File: src/rtl/seg_scan.sv
// Time-multiplexed BCD display scanner feeding a 7-segment decoder.
// Latches a packed BCD word and walks one active-low anode per DIV-clock slot.
module seg_scan #(
  parameter int unsigned DIGITS   = 4,
  parameter int unsigned DIV      = 50000,
  parameter int unsigned BLANK_LZ = 1
) (
  input  logic                      clk,
  input  logic                      rst_n,
  input  logic                      load,
  input  logic [4*DIGITS-1:0]       value,
  output logic [3:0]                digit_bcd,
  output logic [DIGITS-1:0]         an,
  output logic [$clog2(DIGITS)-1:0] slot
);

  localparam int unsigned SW = $clog2(DIGITS);
  localparam int unsigned PW = $clog2(DIV);
  localparam int unsigned VW = 4 * DIGITS;

  logic [VW-1:0]     shadow;
  logic [PW-1:0]     presc;
  logic [SW-1:0]     idx;
  logic              tick_c;
  logic [DIGITS-1:0] nz_c;
  logic              blank_c;
  logic [3:0]        cur_c;

  assign tick_c = (presc == PW'(DIV - 1));

  // Slot prescaler and scan index; load never disturbs the scan.
  always_ff @(posedge clk or negedge rst_n) begin
    if (!rst_n) begin
      presc <= '0;
      idx   <= '0;
    end else begin
      presc <= tick_c ? '0 : presc + PW'(1);
      if (tick_c) begin
        idx <= (idx == SW'(DIGITS - 1)) ? '0 : idx + SW'(1);
      end
    end
  end

  always_ff @(posedge clk or negedge rst_n) begin
    if (!rst_n) begin
      shadow <= '0;
    end else if (load) begin
      shadow <= value;
    end
  end

  // nz_c[k] is set when any digit at position k or above is nonzero.
  always_comb begin
    nz_c = '0;
    nz_c[DIGITS-1] = |shadow[VW-1 -: 4];
    for (int k = int'(DIGITS) - 2; k >= 0; k--) begin
      nz_c[k] = nz_c[k+1] | (|shadow[4*k +: 4]);
    end
  end

  always_comb begin
    cur_c   = shadow[{idx, 2'b00} +: 4];
    blank_c = (BLANK_LZ != 0) && (idx != '0) && !nz_c[idx];
  end

  // Registered display outputs; a blanked slot keeps its time but stays dark.
  always_ff @(posedge clk or negedge rst_n) begin
    if (!rst_n) begin
      digit_bcd <= '0;
      an        <= '1;
      slot      <= '0;
    end else begin
      digit_bcd <= cur_c;
      slot      <= idx;
      an        <= blank_c ? '1 : ~(DIGITS'(1) << idx);
    end
  end

endmodule
File: config.mk
export PLATFORM = asap7
export DESIGN_NAME = seg_scan
export DESIGN_NICKNAME = d
export VERILOG_FILES = /design/src/rtl/seg_scan.sv
export SDC_FILE = /design/constraint.sdc
export NUM_CORES = 1
export LEC_CHECK = 0
export ABC_AREA = 1
export BUFFER_PORTS_ARGS = -buffer_cell BUFx2_ASAP7_75t_R
export CAP_MARGIN = 30
export CORE_ASPECT_RATIO = 1.25
export CORE_MARGIN = 1
export CORE_UTILIZATION = 40
export CORNER = TC
export DETAILED_ROUTE_END_ITERATION = 12
export PLACE_DENSITY = 0.64
export SLEW_MARGIN = 20
export SYNTH_ARGS = -nofsm -noshare
export SYNTH_HDL_FRONTEND = slang
export SYNTH_SLANG_ARGS = --single-unit
File: constraint.sdc
# times in ps, capacitances in fF
create_clock -name clk -period 558 [get_ports clk]
set_input_delay 83.7 -clock clk [delete_from_list [all_inputs] [get_ports clk]]
set_output_delay 83.7 -clock clk [all_outputs]
set_load 1 [all_outputs]
==> results of run 1 <==
-- routing by layer --
layer / up-vias / global-route usage [%] / wire (um)
M2: 1085 / 11.5 / 194
M5: 0 / 2.42 / 22
M1: 787 / - / -
M4: 20 / 1.91 / 36
M6: 0 / 0 / 0
M3: 64 / 10.5 / 241
M7: - / 0 / 0
-- Yosys cell counts (2+ instances only) --
cell,instances,area [um2]
AND2x2,4,0.350
AND4x1,3,0.306
AO21x1,27,2.36
AOI21x1,6,0.700
BUFx2,4,0.292
DFFASRHQNx1,44,16.7
INVx1,28,1.22
INVx2,3,0.175
NAND2x1,20,1.75
NAND2x2,4,0.583
NAND3x1,2,0.321
NOR2x1,41,3.59
NOR2x2,9,1.31
NOR3x1,5,0.802
OAI21x1,2,0.233
OAI22x1,4,0.583
OR3x1,2,0.175
XNOR2x2,2,0.321
XOR2x2,6,0.962
-- metrics by stage --
step | hold WS, ps | power, uW | instance area (um2)
after floorplan | 57.0 | 84.6 | 35.5
after CTS | 37.8 | 130 | 39.7
after global placement | 61.1 | 90.5 | 39.2
final | 39.5 | 129 | 39.7
after global routing | 34.4 | 133 | 39.7
after detailed placement | 62.3 | 90.6 | 39.2
-- flip-flops by register name (all words and copies together), names as in the netlist --
name	count
shadow	16
idx	2
an	4
digit_bcd	4
slot	2
presc	16
-- worst register-to-register path, stage by stage, from the launching register on --
cell and delay [ps]:
DFFASRHQNx1 110, INVx2 32, NAND2x1 33, NAND2x1 23
NOR3x1 20, NOR2x1 13
-- final timing paths --
path	endpoint	slack, ps	cells after the start
worst max-delay path	idx[1]	313	5
worst min-delay path	shadow[8]	40	2
worst max register to register	idx[1]	313	5
worst min register to register	presc[0]	61	0
max in group asynchronous	an[0]	417	1
min in group asynchronous	shadow[12]	60	1
-- power by group --
| group | total (uW) | switching, uW | internal [uW] |
|---|---|---|---|
| Sequential | 72.1 | 3.69 | 68.4 |
| Clock | 40.6 | 29.9 | 10.7 |
| Combinational | 16.0 | 8.78 | 7.24 |
| Total | 129 | 42.4 | 86.4 |
-- cell type report --
cell class	instances	area, um2
tap	74	2.16
multi-input combinational	141	14.9
tie	44	1.92
clock inverter	2	0.146
sequential	44	16.7
timing repair buffer	28	2.04
fill	446	41.7
inverter	32	1.49
clock buffer	5	0.365
-- logic make-up (layout without fill, tap and decap cells) --
| family | after synthesis | in the layout | synth area share [%] |
|---|---|---|---|
| buffers and inverters | 37 | 67 | 5.73 |
| AOI/OAI and AO/OA | 40 | 40 | 11.8 |
| DFF | 44 | 44 | 49.7 |
| other | 1 | 44 | 0.130 |
| and+or+nand+nor | 91 | 91 | 27.8 |
| xor gates and xnor gates | 10 | 10 | 4.86 |
==> summary.txt, run 1 <==
Cts hold-fix bufs - 0
Count of final max-slew check failures - 0
CTS tree - built
Max Cap Viol - 0
Cell mode on critical path - NAND2x1
Crit-path cells - INVx2 -> NAND2x1 -> NAND2x1 -> NOR3x1 -> NOR2x1
Final Hold Fails - 0
DRC - 0
Cell area after synthesis - 33.6 um2
CTS buffer count - 5
Setup violations, final - 0
YS warnings - 1
CP max stage cell - DFFASRHQNx1
RSZ-0062 raised after global routing - false
Power Dens Cells - 3240 nW/um2
Worst EP arrival - 285 ps
Yosys reg bits - 44
Setup bufs post-CTS - 0
Pleak - 0.0249 uW
Worst Path Max Fanout - 12
Antenna cells - 0
Num Clock Sinks - 44
FF-to-FF Start - idx[0]
Tmin final - 245 ps
Layout Cells excl Fill - 370
Area Growth Syn to Fin - 18.3%
Worst setup path start - idx[0]
Clock Skew - 6.66 ps
Fin crit share - 44.0%
Die Ht - 12.2 um
Sequential element share of the synthesized area - 49.7%
Initial core utilization - 41.2%
Die Wd - 10.2 um
H-tree depth - 2
NumNets Final - 315
Critical path's top delay family - flip-flops
Share of cells above drive strength 1 - 22.3%
Synth Instances - 223
Largest net degree at the start of global routing - 45
Clock Pin Slew Worst Setup and Hold Paths - 39 ps
Initial DRT Pass Iterations - 3
Worst Setup End Kind - flop
Final Worst Setup Slack - 313 ps
Clock buffer depth - 2
Worst Hold Class - primary input to flop
Gates resized, CTS repair - 0
WL final - 494 um
Data required, critical path - 597 ps
Site Rows - 37
CP Buf/Inv Count - 1
Max Clock Freq - 4080 MHz
Kind of critical path - flop to flop
Via count - 1956
Worst Tran Pin Value - 194 ps
GRT Util Overall - 5.34%
Vias in the first global route - 1974
Maximum vdd drop - 0.000890 V
Most frequent cells in the layout - DFFASRHQNx1, TIEHIx1, NOR2x1, BUFx2, INVx1
GRT overflow - 0
Io pins - 29
Post-route ant nets - 0
Root buffer cell - BUFx2
Via-per-instance ratio - 5.29
Asr flop ratio synth - 100%
Die area - 125 um2
Worst Hold Launch - value[8]
Placer Congestion - 0.545
Placed wire-length estimate - 384 um
Max stage delay on crit path - 110 ps
Clock Latency Late Sink - 57 ps
Fin util - 48.8%
Dpl cells - 363
Setup slack after placement - 317 ps
Startpoint types - flop
First-pass GRT wire length - 843 um
Status - finished, final reports clean
Initial DRC count - 17
Post-synth top flop - DFFASRHQNx1
Routed len/inst - 1.34 um
Port buffer count - 28
Synth unique cells - 26
Fin Setup TNS - 0 ps
Mean Syn Cell Area - 0.151 um2
Floorplan core area - 81.5 um2
Slew headroom - 39.5%
(Power assumes the default switching activity.)
==> run 2: changes to the inputs <==
==> constraint.sdc (replaced) <==
# times in ps, capacitances in fF
create_clock -name clk -period 230 [get_ports clk]
set_input_delay 34.5 -clock clk [delete_from_list [all_inputs] [get_ports clk]]
set_output_delay 34.5 -clock clk [all_outputs]
set_load 1 [all_outputs]
==> run 2 against run 1 <==
Global-route usage increased by 0.56 points. Maximum frequency is 10% higher. Core utilization up 3.8 points. Design area grew 7.7%. Critical path type unchanged. Critical endpoint is now presc[6]. Largest cell class unchanged.
==> summary.txt, run 2 (synthesis results as in run 1) <==
Post-route ant nets - 0
Worst setup path start - presc[5]
Initial DRC count - 31
Clock Power Share - 34.4%
R2R cell count - 5
Max Clock Freq - 4500 MHz
Flop pwr share - 51.9%
Num Clock Sinks - 44
Max Cap Viol - 0
Via-per-instance ratio - 5.11
Worst Setup End Kind - flop
Count of final max-slew check failures - 0
CTS tree - built
FF-to-FF Start - presc[5]
Max stage delay on crit path - 82 ps
Die Ht - 12.2 um
Initial DRT Pass Iterations - 3
Pleak - 0.0297 uW
Share of cells above drive strength 1 - 30.7%
Die Wd - 10.2 um
Routed len/inst - 1.32 um
Die area - 125 um2
Clock Pin Slew Worst Setup and Hold Paths - 41 ps
Setup violations, final - 0
GRT Util Overall - 5.90%
Floorplan core area - 81.5 um2
Tmin final - 222 ps
CP max stage cell - DFFASRHQNx1
CP Buf/Inv Count - 1
Clock Latency Late Sink - 57 ps
Final Hold Fails - 0
Crit-path cells - NOR2x1 -> INVx1 -> NOR2x1 -> XOR2x2 -> NOR2x2
Setup slack after placement - 9.35 ps
Startpoint types - flop
Placer Congestion - 0.568
Pwr Total - 337 uW
Cell mode on critical path - NOR2x1
Via count - 2075
Fin Setup TNS - 0 ps
Biggest regs - presc (16), shadow (16)
WL final - 536 um
Vias in the first global route - 2070
NumNets Final - 351
H-tree depth - 2
Net Sw Frac - 31.3%
Worst EP arrival - 261 ps
Status - finished, final reports clean
Power Dens Cells - 7870 nW/um2
Worst Hold Class - primary input to async pin
GRT overflow - 0
DRC - 0
Most frequent cells in the layout - BUFx2, DFFASRHQNx1, TIEHIx1, NOR2x1, INVx1
CTS buffer count - 5
Port buffer count - 28
Combinational power share - 13.7%
Area Growth Syn to Fin - 27.5%
Commonest non-fill, non-tap cell in the layout - BUFx2
Pint - 232 uW
Io pins - 29
Slew headroom - 76.9%
Antenna cells - 0
Fin crit share - 96.7%
Reg2Reg Setup Slack - 8 ps
Final Worst Setup Slack - 7.59 ps
Placed wire-length estimate - 420 um
Multi-input logic area - 14.9 um2
Clock buffer depth - 2
Largest net degree at the start of global routing - 19
Fillers - 464
Storage cell area - 16.7 um2
Worst Tran Pin Value - 74.0 ps
Critical path's top delay family - flip-flops
Reg2reg end - presc[6]
Hold Slack - 4.93 ps
P_sw - 105 uW
Kind of critical path - flop to flop
Site Rows - 37
Worst Path Max Fanout - 4
Initial core utilization - 41.2%
First-pass GRT wire length - 921 um
Data required, critical path - 268 ps
Root buffer cell - BUFx2
Maximum vdd drop - 0.00300 V
Clock Skew - 6.70 ps
run 2: cell count changes in the layout (fill, tap and decap cells not counted), sizes merged:
cell / previous run / this run
BUF: 33 / 70
INV: 34 / 33
run 2: cell type report:
cell class / count / share of cell area (%)
inverters: 32 / 3.47
clock inverters: 1 / 0.204
repair buffers: 64 / 11.6
flip-flops and latches: 44 / 39.0
well taps: 74 / 5.04
clock buffers: 6 / 1.33
tie cells: 44 / 4.49
multi-input cells: 141 / 34.9
run 2: worst max-delay path by stage:
stage,end,depth (start not counted)
6_report,presc[6],5
5_1_grt,presc[6],5
4_1_cts,presc[8],5
3_5_place_dp,presc[9],6
3_3_place_gp,presc[9],6
2_1_floorplan,presc[15],6
run 2: per-stage QoR:
stage	instance area, um2	utilization, %	instances
after floorplan	35.5	-	266
after global placement	40.5	49.7	377
after detailed placement	40.5	49.7	377
after CTS	42.6	52.2	403
after global routing	42.8	52.6	406
final	42.8	52.6	406
run 2: power by group through the flow:
stage / combinational, uW / sequential, uW / clock, uW
global route: 49.5 / 176 / 123
finish: 46.3 / 175 / 116
global placement: 40.5 / 181 / 0
CTS: 46.4 / 175 / 117
detailed placement: 40.9 / 181 / 0
floorplan: 26.0 / 179 / 0
run 2: layer usage:
metal / vias to the layer above / wire (um) / track usage (%)
M5: 0 / 25 / 2.72
M1: 858 / - / -
M2: 1135 / 206 / 12.8
M7: - / 0 / 0
M4: 18 / 34 / 1.98
M6: 0 / 0 / 0
M3: 64 / 269 / 11.6
run 2: what timing repair did:
action,CTS,global route
setup endpoints to repair,0,3
hold buffers,19,0
resized for setup,0,0
setup buffers,0,3
hold endpoints to repair,29,0
run 2: worst reg2reg max path: stages (launching register included):
cell and delay, ps:
DFFASRHQNx1 82, NOR2x1 32, INVx1 21, NOR2x1 24, XOR2x2 35, NOR2x2 11
==> run 3: changes to the inputs <==
--- a/config.mk
+++ b/config.mk
@@ -12,6 +12,7 @@
 export CORE_MARGIN = 1
 export CORE_UTILIZATION = 40
 export CORNER = TC
+export CTS_BUF_LIST = BUFx8_ASAP7_75t_R
 export DETAILED_ROUTE_END_ITERATION = 12
 export PLACE_DENSITY = 0.64
 export SLEW_MARGIN = 20
==> run 3 against run 2 <==
Sequential power barely moved. Clock-buffer cell count fell by 1. Combinational power fell by 11%. Largest power group unchanged. Clock skew fell by 3.4 ps. Die area did not move. Via count fell by 2.7%. Critical path depth did not move. Critical path type unchanged. Worst hold slack got worse by 1.6 ps.
==> summary.txt, run 3 (synthesis results as in run 1) <==
NumNets Final - 330
Floorplan core area - 81.5 um2
Via count - 2019
Setup bufs post-CTS - 0
First-pass GRT wire length - 905 um
Layout Cells excl Fill - 385
CP max stage cell - DFFASRHQNx1
Die Wd - 10.2 um
Net Sw Frac - 28.8%
Final Hold Fails - 0
Clock buffer depth - 2
Placer Congestion - 0.568
Count of final max-slew check failures - 0
Post-Place Cell Area - 40.5 um2
Worst setup path start - presc[4]
Placed wire-length estimate - 420 um
Final Instance Area - 41.6 um2
Worst Path Max Fanout - 4
CTS buffer count - 5
Startpoint types - flop
Max stage delay on crit path - 73 ps
Antenna cells - 0
Flop pwr share - 47.6%
Fin crit share - 94.9%
Post-route ant nets - 0
Initial DRT Pass Iterations - 2
Worst EP arrival - 250 ps
Pwr Total - 372 uW
Most frequent cells in the layout - DFFASRHQNx1, TIEHIx1, NOR2x1, BUFx2, INVx1
Die area - 125 um2
Num Clock Sinks - 44
Power Dens Cells - 8930 nW/um2
Maximum vdd drop - 0.00280 V
R2R cell count - 5
Hold Slack - 3.28 ps
Clock Pin Slew Worst Setup and Hold Paths - 18 ps
RSZ-0062 raised after global routing - false
CTS tree - built
Site Rows - 37
H-tree depth - 2
Cell mode on critical path - NOR2x2
Biggest regs - presc (16), shadow (16)
Pint - 265 uW
Clock Skew - 3.33 ps
Via-per-instance ratio - 5.24
Dpl cells - 377
FF-to-FF Start - presc[4]
Pleak - 0.0284 uW
WL final - 519 um
Worst Tran Pin Value - 75.8 ps
Worst Setup End Kind - flop
Fin Setup TNS - 0 ps
GRT overflow - 0
Max Clock Freq - 4580 MHz
Tmin final - 218 ps
Gates resized, CTS repair - 0
Initial core utilization - 41.2%
Initial DRC count - 35
Status - finished, final reports clean
Kind of critical path - flop to flop
Worst Hold Class - primary input to async pin
Clock Power Share - 41.4%
GRT Util Overall - 5.76%
Vias in the first global route - 1988
Routed len/inst - 1.35 um
Crit-path cells - NOR2x1 -> NAND2x1 -> NOR2x2 -> XOR2x2 -> NOR2x2
Combinational power share - 11.1%
Area Growth Syn to Fin - 23.9%
DRC - 0
Largest net degree at the start of global routing - 19
Root buffer cell - BUFx8
Share of cells above drive strength 1 - 26.0%
Max Cap Viol - 0
Setup violations, final - 0
Die Ht - 12.2 um
Io pins - 29
Port buffer count - 28
P_sw - 107 uW
Slew headroom - 76.3%
Data required, critical path - 262 ps
Clock Latency Late Sink - 49 ps
run 3: changes by cell type in the layout (fill, tap and decap cells not counted):
cell	delta
BUFx2	-23
BUFx8	+5
BUFx3	-3
BUFx10	-1
INVx2	+1
run 3: routing by layer:
layer | vias to the layer above | wire [um] | global-route usage, %
M6 | 0 | 0 | 0
M4 | 18 | 30 | 1.88
M7 | - | 0 | 0
M1 | 816 | - | -
M3 | 60 | 260 | 11.1
M5 | 0 | 21 | 2.55
M2 | 1125 | 206 | 12.9
run 3: power groups by stage:
stage	sequential (uW)	clock [uW]	combinational [uW]
after global placement	181	0	40.5
after floorplan	179	0	26.0
final	177	154	41.1
after global routing	177	162	44.1
after CTS	177	156	41.3
after detailed placement	181	0	40.9
run 3: path summary, 6_finish.rpt:
check / slack, ps / end
worst min register to register: 59 / slot[0]
max in group asynchronous: 151 / presc[6]
worst min-delay path: 3 / shadow[12]
worst max register to register: 12 / presc[8]
worst max-delay path: 12 / presc[8]
min in group clk: 3 / shadow[15]
run 3: area by class of cell:
class,count,area [um2]
fillers,460,39.8
repair buffers,43,3.40
clock buffers,5,0.875
clock inverters,2,0.146
well taps,74,2.16
inverters,32,1.49
multi-input cells,141,14.9
tie cells,44,1.92
flip-flops and latches,44,16.7
run 3: worst max-delay path, delay by kind of cell (launching register included):
family	cells	cell delay, ps
DFF	1	73
xor gates and xnor gates	1	34
and+or+nand+nor	4	94
run 3: timing repair:
action / in CTS / in global routing
hold buffers: 1 / 0
setup endpoints to repair: 0 / 0
hold endpoints to repair: 9 / 0
run 3: through the flow:
stage	util, %	setup WS (ps)
3_3_place_gp	49.7	14.4
2_1_floorplan	-	18.7
5_1_grt	51.1	1.77
6_report	51.1	11.7
3_5_place_dp	49.7	9.35
4_1_cts	51.1	9.80
